## src/rtl/collatz_pkg.sv

```systemverilog
// collatz_pkg: shared definitions for the Collatz tile host initiator.
//   host_state_t   - host FSM state encoding
//   *_STROBE/SEL_* - bit masks on the tile uio input pins
//   *_BYTES        - byte counts of the orbit and path-record read fields
//   OVERFLOW_MAGIC - record value the tile uses to flag overflow
//   read_addr()    - uio read address for the n-th byte of the read phase
package collatz_pkg;

   typedef enum logic [2:0] {
      S_IDLE,
      S_WRITE,
      S_START,
      S_WAIT_ACK,
      S_WAIT_DONE,
      S_READ_ADDR,
      S_READ_SAMPLE,
      S_RESP
   } host_state_t;

   localparam logic [7:0]  WR_STROBE      = 8'h80;
   localparam logic [7:0]  START_STROBE   = 8'h40;
   localparam logic [7:0]  SEL_RECORD     = 8'h10;
   localparam int unsigned ORBIT_BYTES    = 2;
   localparam int unsigned RECORD_BYTES   = 4;
   localparam logic [31:0] OVERFLOW_MAGIC = 32'hBAADF00D;

   // Orbit bytes live at 0x00.., record bytes at SEL_RECORD|0x00..
   function automatic logic [7:0] read_addr(input logic [2:0] idx);
      if (idx < 3'(ORBIT_BYTES))
         read_addr = {5'b0, idx};
      else
         read_addr = SEL_RECORD | {5'b0, idx - 3'(ORBIT_BYTES)};
   endfunction

endpackage

```

## src/rtl/collatz_host_timer.sv

```systemverilog
// collatz_host_timer: saturating timeout counter for the host wait phases.
//   clk, reset - clock, synchronous active-high reset
//   clear      - reload the count to zero
//   enable     - count this cycle
//   expired    - high during the TIMEOUT_CYCLES-th enabled cycle since clear,
//                so the owner leaves exactly TIMEOUT_CYCLES cycles after clear
module collatz_host_timer
   import collatz_pkg::*;
#(
   parameter int unsigned TIMEOUT_CYCLES = 65535
) (
   input  logic clk,
   input  logic reset,
   input  logic clear,
   input  logic enable,
   output logic expired
);

   localparam int unsigned CW = (TIMEOUT_CYCLES < 1) ? 1 : $clog2(TIMEOUT_CYCLES + 1);
   localparam logic [CW-1:0] LAST = CW'((TIMEOUT_CYCLES < 1) ? 0 : TIMEOUT_CYCLES - 1);
   localparam logic [CW-1:0] MAX  = CW'(TIMEOUT_CYCLES);

   logic [CW-1:0] count;

   always_ff @(posedge clk) begin
      if (reset || clear)
         count <= '0;
      else if (enable && count != MAX)
         count <= count + CW'(1);
   end

   assign expired = enable && (count >= LAST);

endmodule

```

## src/rtl/collatz_host.sv

```systemverilog
// collatz_host: host initiator for the Collatz tile byte-wide pin protocol.
//   clk, reset          - clock, synchronous active-high reset
//   req_valid/req_ready - request handshake; req_start is the 32-bit start value
//   resp_valid/ready    - response handshake; resp_orbit, resp_record,
//                         resp_overflow (record == magic), resp_timeout
//   dut_ui, dut_uio     - driven tile pins (data, strobes/address)
//   dut_uo, dut_uio_oe  - tile data output and output-enable (oe[7] = busy)
// All outputs are registered; each transition loads the pin values of the
// state being entered, so pins always match the current state.
module collatz_host
   import collatz_pkg::*;
#(
   parameter int unsigned TIMEOUT_CYCLES = 65535
) (
   input  logic        clk,
   input  logic        reset,
   input  logic        req_valid,
   output logic        req_ready,
   input  logic [31:0] req_start,
   output logic        resp_valid,
   input  logic        resp_ready,
   output logic [15:0] resp_orbit,
   output logic [31:0] resp_record,
   output logic        resp_overflow,
   output logic        resp_timeout,
   output logic [7:0]  dut_ui,
   output logic [7:0]  dut_uio,
   input  logic [7:0]  dut_uo,
   input  logic [7:0]  dut_uio_oe
);

   host_state_t state;
   logic [1:0]  wr_idx;
   logic [2:0]  rd_idx;
   logic [31:0] wr_data;
   logic [47:0] rd_data;
   logic        timed_out;
   logic        timer_clear;
   logic        timer_en;
   logic        timer_expired;
   logic        unused_oe;

   assign unused_oe   = ^dut_uio_oe[6:0];
   assign timer_clear = (state == S_START);
   assign timer_en    = (state == S_WAIT_ACK) || (state == S_WAIT_DONE);

   collatz_host_timer #(.TIMEOUT_CYCLES(TIMEOUT_CYCLES)) u_timer (
      .clk     (clk),
      .reset   (reset),
      .clear   (timer_clear),
      .enable  (timer_en),
      .expired (timer_expired)
   );

   always_ff @(posedge clk) begin
      if (reset) begin
         state         <= S_IDLE;
         req_ready     <= 1'b0;
         resp_valid    <= 1'b0;
         resp_orbit    <= '0;
         resp_record   <= '0;
         resp_overflow <= 1'b0;
         resp_timeout  <= 1'b0;
         dut_ui        <= '0;
         dut_uio       <= '0;
         wr_idx        <= '0;
         rd_idx        <= '0;
         wr_data       <= '0;
         rd_data       <= '0;
         timed_out     <= 1'b0;
      end else begin
         case (state)
            S_IDLE: begin
               req_ready <= 1'b1;
               if (req_valid && req_ready) begin
                  req_ready <= 1'b0;
                  dut_ui    <= req_start[7:0];
                  wr_data   <= {8'h00, req_start[31:8]};
                  dut_uio   <= WR_STROBE;
                  wr_idx    <= '0;
                  state     <= S_WRITE;
               end
            end
            S_WRITE: begin
               if (wr_idx == 2'd3) begin
                  dut_ui  <= '0;
                  dut_uio <= START_STROBE;
                  state   <= S_START;
               end else begin
                  wr_idx  <= wr_idx + 2'd1;
                  dut_ui  <= wr_data[7:0];
                  wr_data <= {8'h00, wr_data[31:8]};
                  dut_uio <= WR_STROBE | {6'b0, wr_idx + 2'd1};
               end
            end
            S_START: begin
               dut_uio   <= '0;
               timed_out <= 1'b0;
               state     <= S_WAIT_ACK;
            end
            S_WAIT_ACK: begin
               if (timer_expired) begin
                  timed_out <= 1'b1;
                  rd_data   <= '0;
                  state     <= S_RESP;
               end else if (dut_uio_oe[7]) begin
                  state <= S_WAIT_DONE;
               end
            end
            S_WAIT_DONE: begin
               if (timer_expired) begin
                  timed_out <= 1'b1;
                  rd_data   <= '0;
                  state     <= S_RESP;
               end else if (!dut_uio_oe[7]) begin
                  rd_idx  <= '0;
                  dut_uio <= read_addr(3'd0);
                  state   <= S_READ_ADDR;
               end
            end
            S_READ_ADDR: begin
               state <= S_READ_SAMPLE;
            end
            S_READ_SAMPLE: begin
               // Bytes arrive LSB first: after six shifts [15:0] is the orbit
               // and [47:16] the record.
               rd_data <= {dut_uo, rd_data[47:8]};
               if (rd_idx == 3'(ORBIT_BYTES + RECORD_BYTES - 1)) begin
                  dut_uio <= '0;
                  state   <= S_RESP;
               end else begin
                  rd_idx  <= rd_idx + 3'd1;
                  dut_uio <= read_addr(rd_idx + 3'd1);
                  state   <= S_READ_ADDR;
               end
            end
            S_RESP: begin
               if (!resp_valid) begin
                  resp_valid    <= 1'b1;
                  resp_orbit    <= rd_data[15:0];
                  resp_record   <= rd_data[47:16];
                  resp_overflow <= (rd_data[47:16] == OVERFLOW_MAGIC);
                  resp_timeout  <= timed_out;
               end else if (resp_ready) begin
                  resp_valid <= 1'b0;
                  req_ready  <= 1'b1;
                  state      <= S_IDLE;
               end
            end
            default: state <= S_IDLE;
         endcase
      end
   end

endmodule
```

## config.mk

```make
export PLATFORM = asap7
export DESIGN_NAME = collatz_host
export DESIGN_NICKNAME = d
export VERILOG_FILES = /design/src/rtl/collatz_pkg.sv /design/src/rtl/collatz_host_timer.sv /design/src/rtl/collatz_host.sv
export SDC_FILE = /design/constraint.sdc
export NUM_CORES = 1
export LEC_CHECK = 0
export BUFFER_PORTS_ARGS = -buffer_cell BUFx3_ASAP7_75t_R
export CAP_MARGIN = 20
export CORE_ASPECT_RATIO = 0.5
export CORE_MARGIN = 1.2
export CORE_UTILIZATION = 45
export CORNER = BC
export CTS_CLUSTER_SIZE = 10
export DETAILED_ROUTE_END_ITERATION = 10
export PLACE_DENSITY = 0.67
export SYNTH_ARGS = -nofsm -noshare
export SYNTH_HDL_FRONTEND = slang
export SYNTH_SLANG_ARGS = --single-unit
```

## constraint.sdc

```tcl
# times in ps, capacitances in fF
create_clock -name clk -period 250 [get_ports clk]
set_clock_uncertainty 10 [all_clocks]
set_input_delay 12.5 -clock clk [delete_from_list [all_inputs] [get_ports clk]]
set_output_delay 12.5 -clock clk [all_outputs]
set_load 0.5 [all_outputs]
```

* Word-level counts from Yosys, hierarchy flattened
Cells that the tools add are included.
** Cells by class
- Add/sub/neg operators :: 4
- Magnitude comparators :: 2
- Equal/unequal tests :: 22
- Multiplexer cells :: 40
- Bitwise gates (word level) :: 1
- Reductions and logical operators :: 22
** Operators by type and width (count)
- $pmux 48 s2 :: 1
- $mux 32 :: 2
- $pmux 32 s2 :: 1
- $mux 48 :: 1
- $mux 8 :: 6
- $pmux 8 s5 :: 1
- $mux 3 :: 11
- $eq 32x32->1 const B :: 1
- $pmux 3 s8 :: 1
- $add 16x1->16 const B :: 1
- $ge 16x16->1 const B :: 1
- $ne 16x16->1 const B :: 1
- $ne 2x2->1 const B :: 8
- $pmux 8 s2 :: 1
- $eq 3x3->1 const B :: 5
- $mux 5 :: 2
- $reduce_bool 2->1 :: 5
- $reduce_and 2->1 :: 4
- $reduce_and 4->1 :: 2
- $eq 3x2->1 const B :: 2
- $mux 1 :: 6
- $mux 2 :: 3
- $ne 3x3->1 const B :: 2
- $pmux 3 s2 :: 1
- 17 further kinds :: 22
** Storage, ports and cells
- Register bits :: 173
- Output and inout port bits :: 68

* Longest topological paths before layout
Gate-level depths: netlist of run 1.
- Word-level depth :: 5
- Mapped depth :: 8
- Gate-level depth less buffers :: 5

* Hierarchy
Synthesis of run 1 repeated with hierarchy kept, for this count alone.
** Second synthesis, totals
- Cells, all modules :: 839
- Area, all modules :: 110.210 sq um
** By module, submodules not included
- collatz_host :: instances 1, cells an instance 737, area an instance 96.855 sq um, seq. area each 42.865 sq um
- collatz_host_timer :: instances 1, cells an instance 102, area an instance 13.355 sq um, seq. area each 4.666 sq um

* Worst setup path before layout of run 1
No wires, ideal clock.
- Path kind :: flip-flop to flip-flop
- Start :: register u_timer.count[2]
- End :: register u_timer.count[9]
- Data arrival time :: 193.4 ps
- Data required time :: 224.9 ps
- Path slack :: 31.6 ps
- Stages on the path, launching flop included :: 8
- Buffers on the path :: 2
- Clock period less this slack :: 218.4 ps
- Cell sequence :: DFFHQNx1 -> OR5x1 -> BUFx6f -> NOR3x2 -> AO211x2 -> BUFx6f -> OA31x2 -> OA21x2
** On the way
- Longest elaborated chain between the ends :: 2
** Ends and longest elaborated chain
- start, declared :: RTL line collatz_host_timer.sv:23 : logic [CW-1:0] count;
- start signal, assigned :: RTL line collatz_host_timer.sv:29 : count <= count + CW'(1);
- branches (longest 2 deep; another with $add 16x1->16)
Several ways; the timed one is not identified.
A chain may end at the register's enable or synchronous reset.

* Final worst setup path of run 1
- Start :: register state[2]
- End :: register rd_data[45]
** On the way
- Longest elaborated chain between the ends :: 5
** Ends and longest elaborated chain
- start, declared :: RTL line collatz_host.sv:32 : host_state_t state;
- start signal, assigned :: RTL line collatz_host.sv:57 : state <= S_IDLE;
- start signal, assigned :: RTL line collatz_host.sv:81 : state <= S_WRITE;
- start signal, assigned :: RTL line collatz_host.sv:88 : state <= S_START;
- $eq 3x2->1 / $eq 3x3->1 (equally long branches) :: RTL line collatz_host.sv:45, collatz_host.sv:72
- $logic_or 1x1->1 :: RTL line collatz_host.sv:45 : assign timer_en = (state == S_WAIT_ACK) || (state == S_WAIT_DONE);
- $logic_and 1x1->1 :: RTL line collatz_host_timer.sv:32 : assign expired = enable && (count >= LAST);
- $ne 2x1->1 (no source line)
- $reduce_and 2->1 (no source line)
- end signal, assigned :: RTL line collatz_host.sv:127 : rd_data <= {dut_uo, rd_data[47:8]};
- end, declared :: RTL line collatz_host.sv:36 : logic [47:0] rd_data;
Several ways; a longest one is shown, not always the timed one.

==> metrics.md, run 1 <==
| Metric | Value |
|---|---|
| Hold WC Path Type | `primary input to flip-flop` |
| Filler Cell Count | `about 1100` |
| Root Buffer | `BUFx8` |
| Most used DFF post-synth | `DFFHQNx1` |
| CTS Buf Count | `17` |
| Die Y | `around 13 µm` |
| Clock net sink count | `~160` |
| DRC Markers | `0` |
| Max-Cap Viols | `0` |
| Critical path peak fanout | `32` |
| Slew of the pin with the lowest slew margin | `132 ps` |
| Crit Path Category | `flip-flop to flip-flop` |
| Nets | `1125` |
| H-tree depth | `4` |
| Status | `complete, no violations` |
| Leading post-synthesis cells by cell area | `DFFHQNx1, NAND2x1, OA211x2, AOI21x1, OR3x1` |
| Starting Density | `46.3%` |
| Buffer count from post-CTS setup fixing | `0` |
| RSZ-0062 raised after global routing | `no` |
| DR vias | `approximately 8000` |
| Final Cycle Share | `between 90% and 100%` |
| Final wirelength | `between 2 and 2.5 mm` |
| Synth Register Bits | `163` |
| Number of cells on the worst hold path | `7` |
| Critical path launch point type | `flip-flop` |
| FP Rows | `40` |
| Final TNS setup | `0 ps` |
| CTS tree | `built` |
| Inserted Diodes | `0` |
| Detail Placement HPWL | `1.42 mm` |
| Average wire per standard cell | `~1.9 µm` |
| Data arrival, critical path | `~280 ps` |
| Worst Hold End | `dut_ui[6]` |
| TritonRoute pass-1 iters | `4` |
| Core box area | `between 200 and 250 µm²` |
| Critical Path, Cell by Cell | `INVx1 -> AND3x1 -> OA21x2 -> BUFx6f -> OR3x1 -> AOI21x1 -> BUFx2` |
| Number of global-route vias before repair | `~7800` |
| Pwr/cell area | `~22000 nW/µm²` |
| WHS | `1.27 ps` |
| Pleak | `95.4 nW` |
| R2r setup slk | `between 9 and 10 ps` |
| Largest net degree at the start of global routing | `55` |
| Critical path required time | `about 290 ps` |
| Hold_sp | `req_start[6]` |
| Asr flop ratio synth | `0%` |
| Peak supply drop | `~11 mV` |
| FF-to-FF Start | `state[2]` |
| I/O pin cnt | `120` |
| Max stage delay on crit path | `just over 60 ps` |
| Post-route ant nets | `0` |
| Die area | `~330 µm²` |
| Yosys top cell area share | `between 40% and 50%` |
| Ys Warns | `1` |
| Seq/Total Area, Yosys | `a little over two fifths` |
| Synth Area per Inst | `0.132 µm²` |
| Syn-to-layout area delta | `25.0%` |
| Crit. End Element | `flip-flop` |
| Final setup fails | `0` |
| Final Util | `between 50 and 60%` |
| Library cells used by synthesis | `43` |
| IO Port Bufs | `110` |
| Final hold viol count | `0` |
| Post-synth design cell area | `110 µm²` |
| Via density | `approximately 7.0` |
| Die W | `between 20 and 25 µm` |
| R2R depth | `7` |
| Slew HR | `around 59%` |
| Gr usage total | `under 10%` |
| Share of layout cells above drive strength 1 | `~44%` |
| Reg clk slew, reported paths | `10 ps` |
| Max Clk Rate | `approximately 4.2 GHz` |
| Max Slew Vio Count | `0` |
| First-pass GRT wire length | `~3.6 mm` |
| Worst r2r dst | `rd_data[45]` |
| Worst path slowest cell | `DFFHQNx1` |
| Starting DRT DRC Count | `280` |
| Most frequent cells in the layout | `DFFHQNx1, BUFx2, BUFx3` |
| Mapped Cells | `~840` |
| Post-route minimum period | `approximately 240 ps` |
| Longest Clk Path Bufs | `2` |
| Area leader, netlist | `DFFHQNx1` |
| Commonest non-fill, non-tap cell in the layout | `DFFHQNx1` |
| GPL Wtd Cong | `0.531` |
| Top delay family on crit path | `buffers and inverters` |
| Crit path buf inv count | `3` |
| Worst-Skew Late Latency | `slightly above 60 ps` |
| Gr ovfl total | `0` |
## through the flow
stage	instances	instance area, µm²	power [mW]	setup slack [ps]
2_1_floorplan	836	110	1.72	31.6
5_1_grt	1164	138	3.16	2.05
3_3_place_gp	990	120	1.81	20.9
6_report	1164	138	3.08	9.77
3_5_place_dp	990	120	1.81	17.9
4_1_cts	1162	138	3.09	13.4
## repair_timing
item | in CTS | in global routing
endpoints found under the setup margin | 0 | 0
endpoints found under the hold margin | 51 | 2
hold buffers | 142 | 2
resized for setup | 0 | 0
## routing by layer
layer / GRT usage [%] / wire length (µm)
M7: 0 / 0
M6: 0 / 0
M5: 2.60 / 74
M4: 2.88 / 146
M3: 16.7 / 1070
M2: 18.2 / 909
## logic make-up (layout without fill, tap and decap cells)
family,count (synthesis),after routing,synth area share [%]
buffers and inverters,169,417,8.80
other,1,2,0.0396
flip-flops,163,163,43.1
AO/OA/AOI/OAI,210,210,23.7
AND/OR/NAND/NOR,292,292,24.4
## Yosys cell counts, types with 2 or more instances
| library cell | n |
|---|---|
| BUFx2 | 48 |
| AND3x1 | 11 |
| AOI21x1 | 53 |
| AND3x2 | 5 |
| OA211x2 | 75 |
| BUFx3 | 6 |
| OA222x2 | 7 |
| OA21x2 | 16 |
| DFFHQNx1 | 163 |
| AOI211x1 | 19 |
| OR3x1 | 61 |
| NAND3x1 | 2 |
| AO211x2 | 3 |
| OAI21x1 | 9 |
| AO32x1 | 2 |
| AO21x1 | 15 |
| INVx1 | 108 |
| NOR2x1 | 26 |
| AND2x2 | 9 |
| OR2x2 | 37 |
| NAND2x1 | 105 |
| NAND2x2 | 2 |
| OA31x2 | 2 |
| BUFx4f | 2 |
| OR3x4 | 3 |
| OAI22x1 | 4 |
| AND4x1 | 8 |
| OR5x1 | 6 |
| OR4x1 | 10 |
| BUFx6f | 5 |
## flip-flops by register name, summed over array words and instances, names as in the netlist
register and flops:
dut_ui 8, dut_uio 6, rd_data 48, rd_idx 3, req_ready 1, resp_orbit 16
resp_overflow 1, resp_record 32, resp_timeout 1, resp_valid 1, state 3, timed_out 1
u_timer.count 16, wr_data 24, wr_idx 2
## how the worst max path moves through the flow
stage	slack, ps	cells past startpoint	to	start
final	10	7	rd_data[45]	state[2]
after global routing	2	7	rd_data[45]	state[2]
after CTS	13	7	rd_data[45]	state[2]
after detailed placement	18	5	u_timer.count[5]	u_timer.count[5]
after global placement	21	5	u_timer.count[5]	u_timer.count[5]
after floorplan	32	7	u_timer.count[9]	u_timer.count[2]
## layout make-up
type	instances	area, µm²	area share, %
repair buffers	279	22.8	16.5
tie cells	2	0.0875	0.0634
clock inverters	4	0.612	0.444
inverters	108	4.72	3.42
flip-flops and latches	163	47.5	34.4
well taps	80	2.33	1.69
clock buffers	26	6.85	4.97
multi-input cells	502	53.1	38.5
## power breakdown
part,switching (mW),internal [mW]
Sequential,0.0551,1.13
Combinational,0.353,0.334
Clock,0.431,0.785
## tightest hold or removal path: stages
cell and delay (ps):
BUFx2 11, BUFx3 11, BUFx2 12, INVx1 5
BUFx2 11, OA222x2 15, NOR2x1 6
Power figures use the tool's default switching activity.
==> inputs of run 2 (changes only) <==
--- a/config.mk
+++ b/config.mk
@@ -8,11 +8,11 @@
 export BUFFER_PORTS_ARGS = -buffer_cell BUFx3_ASAP7_75t_R
 export CAP_MARGIN = 20
 export CORE_ASPECT_RATIO = 0.5
-export CORE_MARGIN = 1.2
 export CORE_UTILIZATION = 45
 export CORNER = BC
 export CTS_CLUSTER_SIZE = 10
 export DETAILED_ROUTE_END_ITERATION = 10
+export HOLD_SLACK_MARGIN = 8.0
 export PLACE_DENSITY = 0.67
 export SYNTH_ARGS = -nofsm -noshare
 export SYNTH_HDL_FRONTEND = slang
==> run 2 against run 1 <==
Against the previous run: utilization increased by 2.2 points; cell area increased by 3.8%; sequential power about the same; wire length increased by 2.1%; setup slack got worse by 3.8 ps; die area decreased by 4.5%; via count increased by 2.9%; flip-flop and latch count unchanged; combinational power increased by 14%; first-iteration DRC count decreased by 13%; fmax decreased by 1.5%; register-to-register slack got worse by 4 ps.
==> metrics.md, run 2 (synthesized netlist as in run 1, its figures left out) <==
| Metric | Value |
|---|---|
| Total power | `3.27 mW (+6.0%)` |
| Commonest non-fill, non-tap cell in the layout | `BUFx2` |
| Starting Density | `46.3% (unchanged)` |
| Core box area | `239 µm² (unchanged)` |
| Post-route ant nets | `0 (unchanged)` |
| Gr usage total | `8.97% (+0.69 points)` |
| Slew HR | `70.1% (+12 points)` |
| Data arrival, critical path | `285 ps (+5 ps)` |
| Slew of the pin with the lowest slew margin | `95.5 ps (-36.8 ps)` |
| Root Buffer | `BUFx8` |
| Critical path launch point type | `flip-flop` |
| Final wirelength | `2.25 mm (+2.1%)` |
| Max-Cap Viols | `0 (unchanged)` |
| Final TNS setup | `0 ps (unchanged)` |
| Detail Placement HPWL | `1.43 mm (+0.49%)` |
| GPL Wtd Cong | `0.540 (+1.6%)` |
| Top Registers | `rd_data (48), resp_record (32), wr_data (24)` |
| DRC Markers | `0 (unchanged)` |
| Die W | `24.1 µm (-1.6%)` |
| Critical path peak fanout | `24 (-25%)` |
| Final Cycle Share | `97.6% (+1.5 points)` |
| Starting DRT DRC Count | `244 (-13%)` |
| Placed Instance Area | `120 µm² (about the same)` |
| Clock net sink count | `163 (unchanged)` |
| Nets | `1181 (+5.0%)` |
| Crit. End Element | `flip-flop` |
| Die Y | `13.1 µm (-3.0%)` |
| Top reg by flops | `rd_data` |
| Post-route minimum period | `244 ps (+3.76 ps)` |
| Max Slew Vio Count | `0 (unchanged)` |
| Syn-to-layout area delta | `29.9%` |
| Reg clk slew, reported paths | `11 ps (about the same)` |
| Longest Clk Path Bufs | `2 (unchanged)` |
| Pint | `2.34 mW (+4.4%)` |
| I/O pin cnt | `120 (unchanged)` |
| Largest register FFs | `48 (unchanged)` |
| Hold WC Path Type | `primary input to flip-flop` |
| IO Port Bufs | `110 (unchanged)` |
| Die area | `316 µm² (-4.5%)` |
| Gr ovfl total | `0 (unchanged)` |
| Final hold viol count | `0 (unchanged)` |
| Share of layout cells above drive strength 1 | `47.0% (+3.0 points)` |
| CTS Buf Count | `17 (unchanged)` |
| FP Rows | `40 (unchanged)` |
| Net Sw Frac | `28.3% (+1.1 points)` |
| First-pass GRT wire length | `3.68 mm (+1.2%)` |
| Number of global-route vias before repair | `7991 (+3.1%)` |
| Max Clk Rate | `4.10 GHz (-1.5%)` |
| DR vias | `8384 (+2.9%)` |
| Pwr/cell area | `22800 nW/µm² (+2.1%)` |
| Largest net degree at the start of global routing | `55 (unchanged)` |
| H-tree depth | `4 (unchanged)` |
| Comb pwr share | `23.9% (+1.6 points)` |
| Pleak | `99.3 nW (+4.1%)` |
| Peak supply drop | `10.9 mV (-3.7%)` |
| Most frequent cells in the layout | `BUFx2, DFFHQNx1, BUFx3` |
| RSZ-0062 raised after global routing | `no` |
| Crit Path Category | `flip-flop to flip-flop` |
| Average wire per standard cell | `1.84 µm (-2.8%)` |
| Inserted Diodes | `0 (unchanged)` |
| TritonRoute pass-1 iters | `4 (unchanged)` |
| Buffer count from post-CTS setup fixing | `0 (unchanged)` |
| Critical path required time | `291 ps (about the same)` |
| Final Cell Area | `143 µm² (+3.8%)` |
| Final setup fails | `0 (unchanged)` |
| CTS tree | `built` |
| Worst-Skew Late Latency | `61 ps (about the same)` |
| Clock share of power | `39.7% (+0.3 points)` |
| Via density | `6.86 (-2.0%)` |
| Part of the power in registers | `36.3% (-2.0 points)` |
| Psw | `924 µW (+10%)` |
| Status | `complete, no violations` |
## run 2: cell types whose count changed in the layout (fill, tap and decap cells not counted)
cell          before  now
BUFx4f             1    0
INVx8              0    1
CKINVDCx6p67       0    2
BUFx12             3    2
INVx3              1    2
CKINVDCx5p33       1    2
INVx5              1    3
BUFx2            148  199
BUFx24             1    2
BUFx6f             8    7
DFFHQNx2           0    2
BUFx3            127  129
DFFHQNx1         163  161
## run 2: power by group through the flow
stage	Combinational, mW	Sequential, mW	Clock (mW)
finish	0.782	1.19	1.30
global route	0.816	1.19	1.34
CTS	0.778	1.18	1.31
detailed placement	0.596	1.21	0
global placement	0.593	1.21	0
floorplan	0.520	1.20	0
## run 2: stage by stage
step	std cells	utilization (%)	worst slack, ps	hold WS, ps
2_1_floorplan	836	-	31.6	7.67
3_3_place_gp	991	50.3	20.9	19.6
3_5_place_dp	991	50.3	19.1	19.8
4_1_cts	1222	60.1	6.36	9.12
5_1_grt	1222	60.1	0.494	9.55
6_report	1222	60.1	6.00	10.9
## run 2: cell type report
type | count | area, µm²
Clock inverter | 11 | 2.06
Inverter | 108 | 4.72
Clock buffer | 21 | 6.65
Multi-Input combinational cell | 502 | 53.1
Timing Repair Buffer | 335 | 26.8
Tap cell | 80 | 2.33
Sequential cell | 163 | 47.6
Fill cell | 1166 | 95.2
Tie cell | 2 | 0.0875
## run 2: what timing repair did
item / CTS / global route
hold buffers: 199 / 0
hold endpoints to repair: 92 / 0
endpoints found under the setup margin: 0 / 29
resized for setup: 0 / 2
## run 2: worst paths after layout
| kind | from | slack (ps) | to | depth (start not counted) |
|---|---|---|---|---|
| min reg2reg | wr_data[7] | 30 | wr_data[7] | 1 |
| max reg2reg | state[0] | 6 | wr_data[11] | 7 |
| min | req_valid | 11 | wr_idx[0] | 6 |
| max | state[0] | 6 | wr_data[11] | 7 |
## run 2: worst max-delay path, cell delays in order, from the launching register on
cell,delay [ps]
DFFHQNx2,55
BUFx3,24
OR4x1,30
AND3x2,33
OA211x2,38
BUFx2,14
AOI211x1,10
BUFx2,16
## run 2: metal layers
metal,wire length [µm],up-vias,GRT usage (%)
M1,-,3419,-
M7,0,-,0
M2,893,4475,19.5
M3,1120,403,18.4
M6,0,0,0
M4,166,87,3.38
M5,66,0,2.58
==> inputs of run 3 (changes only) <==
--- a/config.mk
+++ b/config.mk
@@ -16,4 +16,6 @@
 export PLACE_DENSITY = 0.67
 export SYNTH_ARGS = -nofsm -noshare
 export SYNTH_HDL_FRONTEND = slang
+export SYNTH_HIERARCHICAL = 1
+export SYNTH_MINIMUM_KEEP_SIZE = 0
 export SYNTH_SLANG_ARGS = --single-unit
==> run 3 against run 2 <==
Against the previous run: clock-buffer cell count up 4; utilization down 0.22 points; combinational power increased by 9.6%; sequential power is essentially flat; power grew 0.43%; critical path depth increased by 1; non-clock buffer count increased by 7; clock power shrank 6%; wire length increased by 7.8%; die area shrank 0.13%; critical path type unchanged.
==> metrics.md, run 3 <==
| Metric | Value |
|---|---|
| Die Y | `13.1 µm (about the same)` |
| Synth Area per Inst | `0.131 µm² (-0.62%)` |
| RSZ-0062 raised after global routing | `no` |
| WL M2 | `988 µm (+11%)` |
| Detail Route M4 WL | `165 µm (-0.60%)` |
| Top Registers | `rd_data (48), resp_record (32), wr_data (24)` |
| Post-route ant nets | `0 (unchanged)` |
| Hold WC Path Type | `primary input to flip-flop` |
| Pleak | `98.1 nW (-1.2%)` |
| Commonest cells post-synth | `DFFHQNx1, INVx1, NAND2x1, OR3x1, OA211x2` |
| R2R depth | `8 (+1)` |
| I/O pin cnt | `120 (unchanged)` |
| Ys Warns | `33 (+32)` |
| Commonest non-fill, non-tap cell in the layout | `BUFx2` |
| Top delay family on crit path | `simple AND/OR/NAND/NOR gates` |
| Number of cells on the worst hold path | `5 (-1)` |
| IO Port Bufs | `110 (unchanged)` |
| Max Slew Vio Count | `0 (unchanged)` |
| First-pass GRT wire length | `3.90 mm (+5.9%)` |
| Critical Path, Cell by Cell | `BUFx6f -> NAND2x1 -> OR4x1 -> AND3x2 -> OA211x2 -> BUFx2 -> AOI211x1 -> BUFx2` |
| Nets | `1188 (+0.59%)` |
| Synth Register Bits | `163 (unchanged)` |
| Critical path peak fanout | `16 (-33%)` |
| Peak supply drop | `11.0 mV (+1.1%)` |
| Asr flop ratio synth | `0% (unchanged)` |
| Max-Cap Viols | `0 (unchanged)` |
| Crit. End Element | `flip-flop` |
| Most frequent cells in the layout | `BUFx2, DFFHQNx1, BUFx3` |
| Syn-to-layout area delta | `29.6%` |
| Clock net sink count | `163 (unchanged)` |
| FF-to-FF Start | `state[2]` |
| Gr usage total | `9.52% (+0.54 points)` |
| Number of global-route vias before repair | `8170 (+2.2%)` |
| CTS tree | `built` |
| R2r setup slk | `4 ps (-2 ps)` |
| Max Clk Rate | `4.07 GHz (-0.80%)` |
| Slew of the pin with the lowest slew margin | `220 ps (+124 ps)` |
| Die area | `315 µm² (-0.13%)` |
| Longest Clk Path Bufs | `2 (unchanged)` |
| Data arrival, critical path | `288 ps (+3 ps)` |
| Final wirelength | `2.42 mm (+7.8%)` |
| Critical path required time | `292 ps (about the same)` |
| Status | `complete, no violations` |
| Leading post-synthesis cells by cell area | `DFFHQNx1, OA211x2, NAND2x1, AOI21x1, OR3x1` |
| Worst-Skew Late Latency | `61 ps (about the same)` |
| Seq/Total Area, Yosys | `43.1% (+0.063 points)` |
| Final hold viol count | `0 (unchanged)` |
| Largest register FFs | `48 (unchanged)` |
| Post-route minimum period | `246 ps (+1.97 ps)` |
| Library cells used by synthesis | `37 (-14%)` |
| DR vias | `8597 (+2.5%)` |
| Reg clk slew, reported paths | `10 ps (about the same)` |
| Yosys top cell area share | `43.1% (+0.063 points)` |
| Pwr/cell area | `23000 nW/µm² (+0.79%)` |
| TritonRoute pass-1 iters | `3 (-1)` |
| Slew HR | `31.3% (-39 points)` |
| Most used DFF post-synth | `DFFHQNx1` |
| Share of layout cells above drive strength 1 | `46.4% (-0.63 points)` |
| Critical path launch point type | `flip-flop` |
| M3 WL | `1.17 mm (+4.6%)` |
| H-tree depth | `4 (unchanged)` |
| Via density | `7.00 (+2.0%)` |
| Average wire per standard cell | `1.97 µm (+7.1%)` |
| Worst r2r dst | `wr_data[9]` |
| Final Cell Area | `143 µm² (-0.37%)` |
| Hold_sp | `resp_ready` |
| Final Non-Filler Cells | `1229 (+0.57%)` |
| FP Rows | `40 (unchanged)` |
| Starting Density | `46.2% (-0.067 points)` |
| Gr ovfl total | `0 (unchanged)` |
| Inserted Diodes | `0 (unchanged)` |
| Max stage delay on crit path | `51 ps (-3 ps)` |
| Mapped Cells | `839 (+0.48%)` |
| Total power | `3.28 mW (+0.43%)` |
| Starting DRT DRC Count | `187 (-23%)` |
| Final setup fails | `0 (unchanged)` |
| Crit Path Category | `flip-flop to flip-flop` |
| Placed Instance Area | `121 µm² (+0.46%)` |
| Root Buffer | `BUFx8` |
| Worst Hold End | `resp_valid` |
| Final TNS setup | `0 ps (unchanged)` |
| Most frequent cell after synthesis | `DFFHQNx1` |
| DRC Markers | `0 (unchanged)` |
| CTS Buf Count | `17 (unchanged)` |
| Crit path buf inv count | `3 (unchanged)` |
| Final Util | `59.9% (-0.22 points)` |
| Core box area | `239 µm² (unchanged)` |
| DP Cell Count | `1003 (+1.2%)` |
| Post-synth design cell area | `110 µm² (-0.15%)` |
| Most frequent CP cell | `BUFx2` |
| Detail Placement HPWL | `1.47 mm (+2.6%)` |
| Area leader, netlist | `DFFHQNx1` |
| GPL Wtd Cong | `0.533 (-1.2%)` |
| Final Cycle Share | `98.4% (+0.79 points)` |
| Die W | `24.1 µm (about the same)` |
| Top reg by flops | `rd_data` |
| Worst path slowest cell | `DFFHQNx2` |
| Largest net degree at the start of global routing | `68 (+24%)` |
==> run 3: per-layer routing <==
| layer | track usage (%) | share of wire (%) |
|---|---|---|
| M2 | 21.7 | 41 |
| M3 | 19.1 | 48 |
| M4 | 2.50 | 6.8 |
| M5 | 3.20 | 4.0 |
| M6 | 0 | 0 |
| M7 | 0 | 0 |
==> run 3: logic make-up (layout without fill, tap and decap cells) <==
family          count (synthesis)  in the layout  synth area share [%]
compound gates                219            219                  24.1
buf+inv                       174            483                  9.14
simple gates                  282            282                  23.6
other cells                     1              2                0.0397
flops                         163            163                  43.1
==> run 3: what timing repair did <==
action	CTS	global route
setup buffers	0	2
endpoints found under the setup margin	0	25
hold endpoints to repair	72	0
gates resized for setup	0	8
hold buffers	192	0
==> run 3: worst max path at each step <==
stage / startpoint / end / slack [ps] / depth (start not counted)
floorplan: state[2] / dut_uio[1] / 5 / 10
global placement: state[2] / dut_uio[1] / 13 / 9
detailed placement: state[2] / dut_uio[1] / 10 / 9
CTS: state[0] / dut_uio[1] / 4 / 9
global route: state[2] / wr_data[9] / 0.1 / 10
finish: state[2] / wr_data[9] / 4 / 8
==> run 3: through the flow <==
stage	hold slack, ps	setup WS (ps)
3_5_place_dp	20.2	10.4
4_1_cts	10.6	3.73
5_1_grt	12.3	0.124
2_1_floorplan	7.67	4.52
3_3_place_gp	20.3	13.2
6_report	13.9	4.03
==> run 3: worst min-delay path: stages <==
cell      delay, ps
BUFx2            10
BUFx3            11
BUFx2            13
AND5x1           24
AOI211x1         10
==> run 3: final cells by class <==
cell class,count,area [µm²]
Inverter,109,4.81
Clock buffer,25,6.59
Fill cell,1115,95.7
Tie cell,2,0.0875
Sequential cell,163,47.6
Tap cell,80,2.33
Clock inverter,7,1.12
Multi-Input combinational cell,501,52.6
Timing Repair Buffer,342,27.6
==> run 3: where the power goes <==
part | total, mW | switching (mW) | internal, mW
clock network | 1.22 | 0.458 | 0.758
logic | 0.857 | 0.409 | 0.449
registers | 1.21 | 0.0666 | 1.14
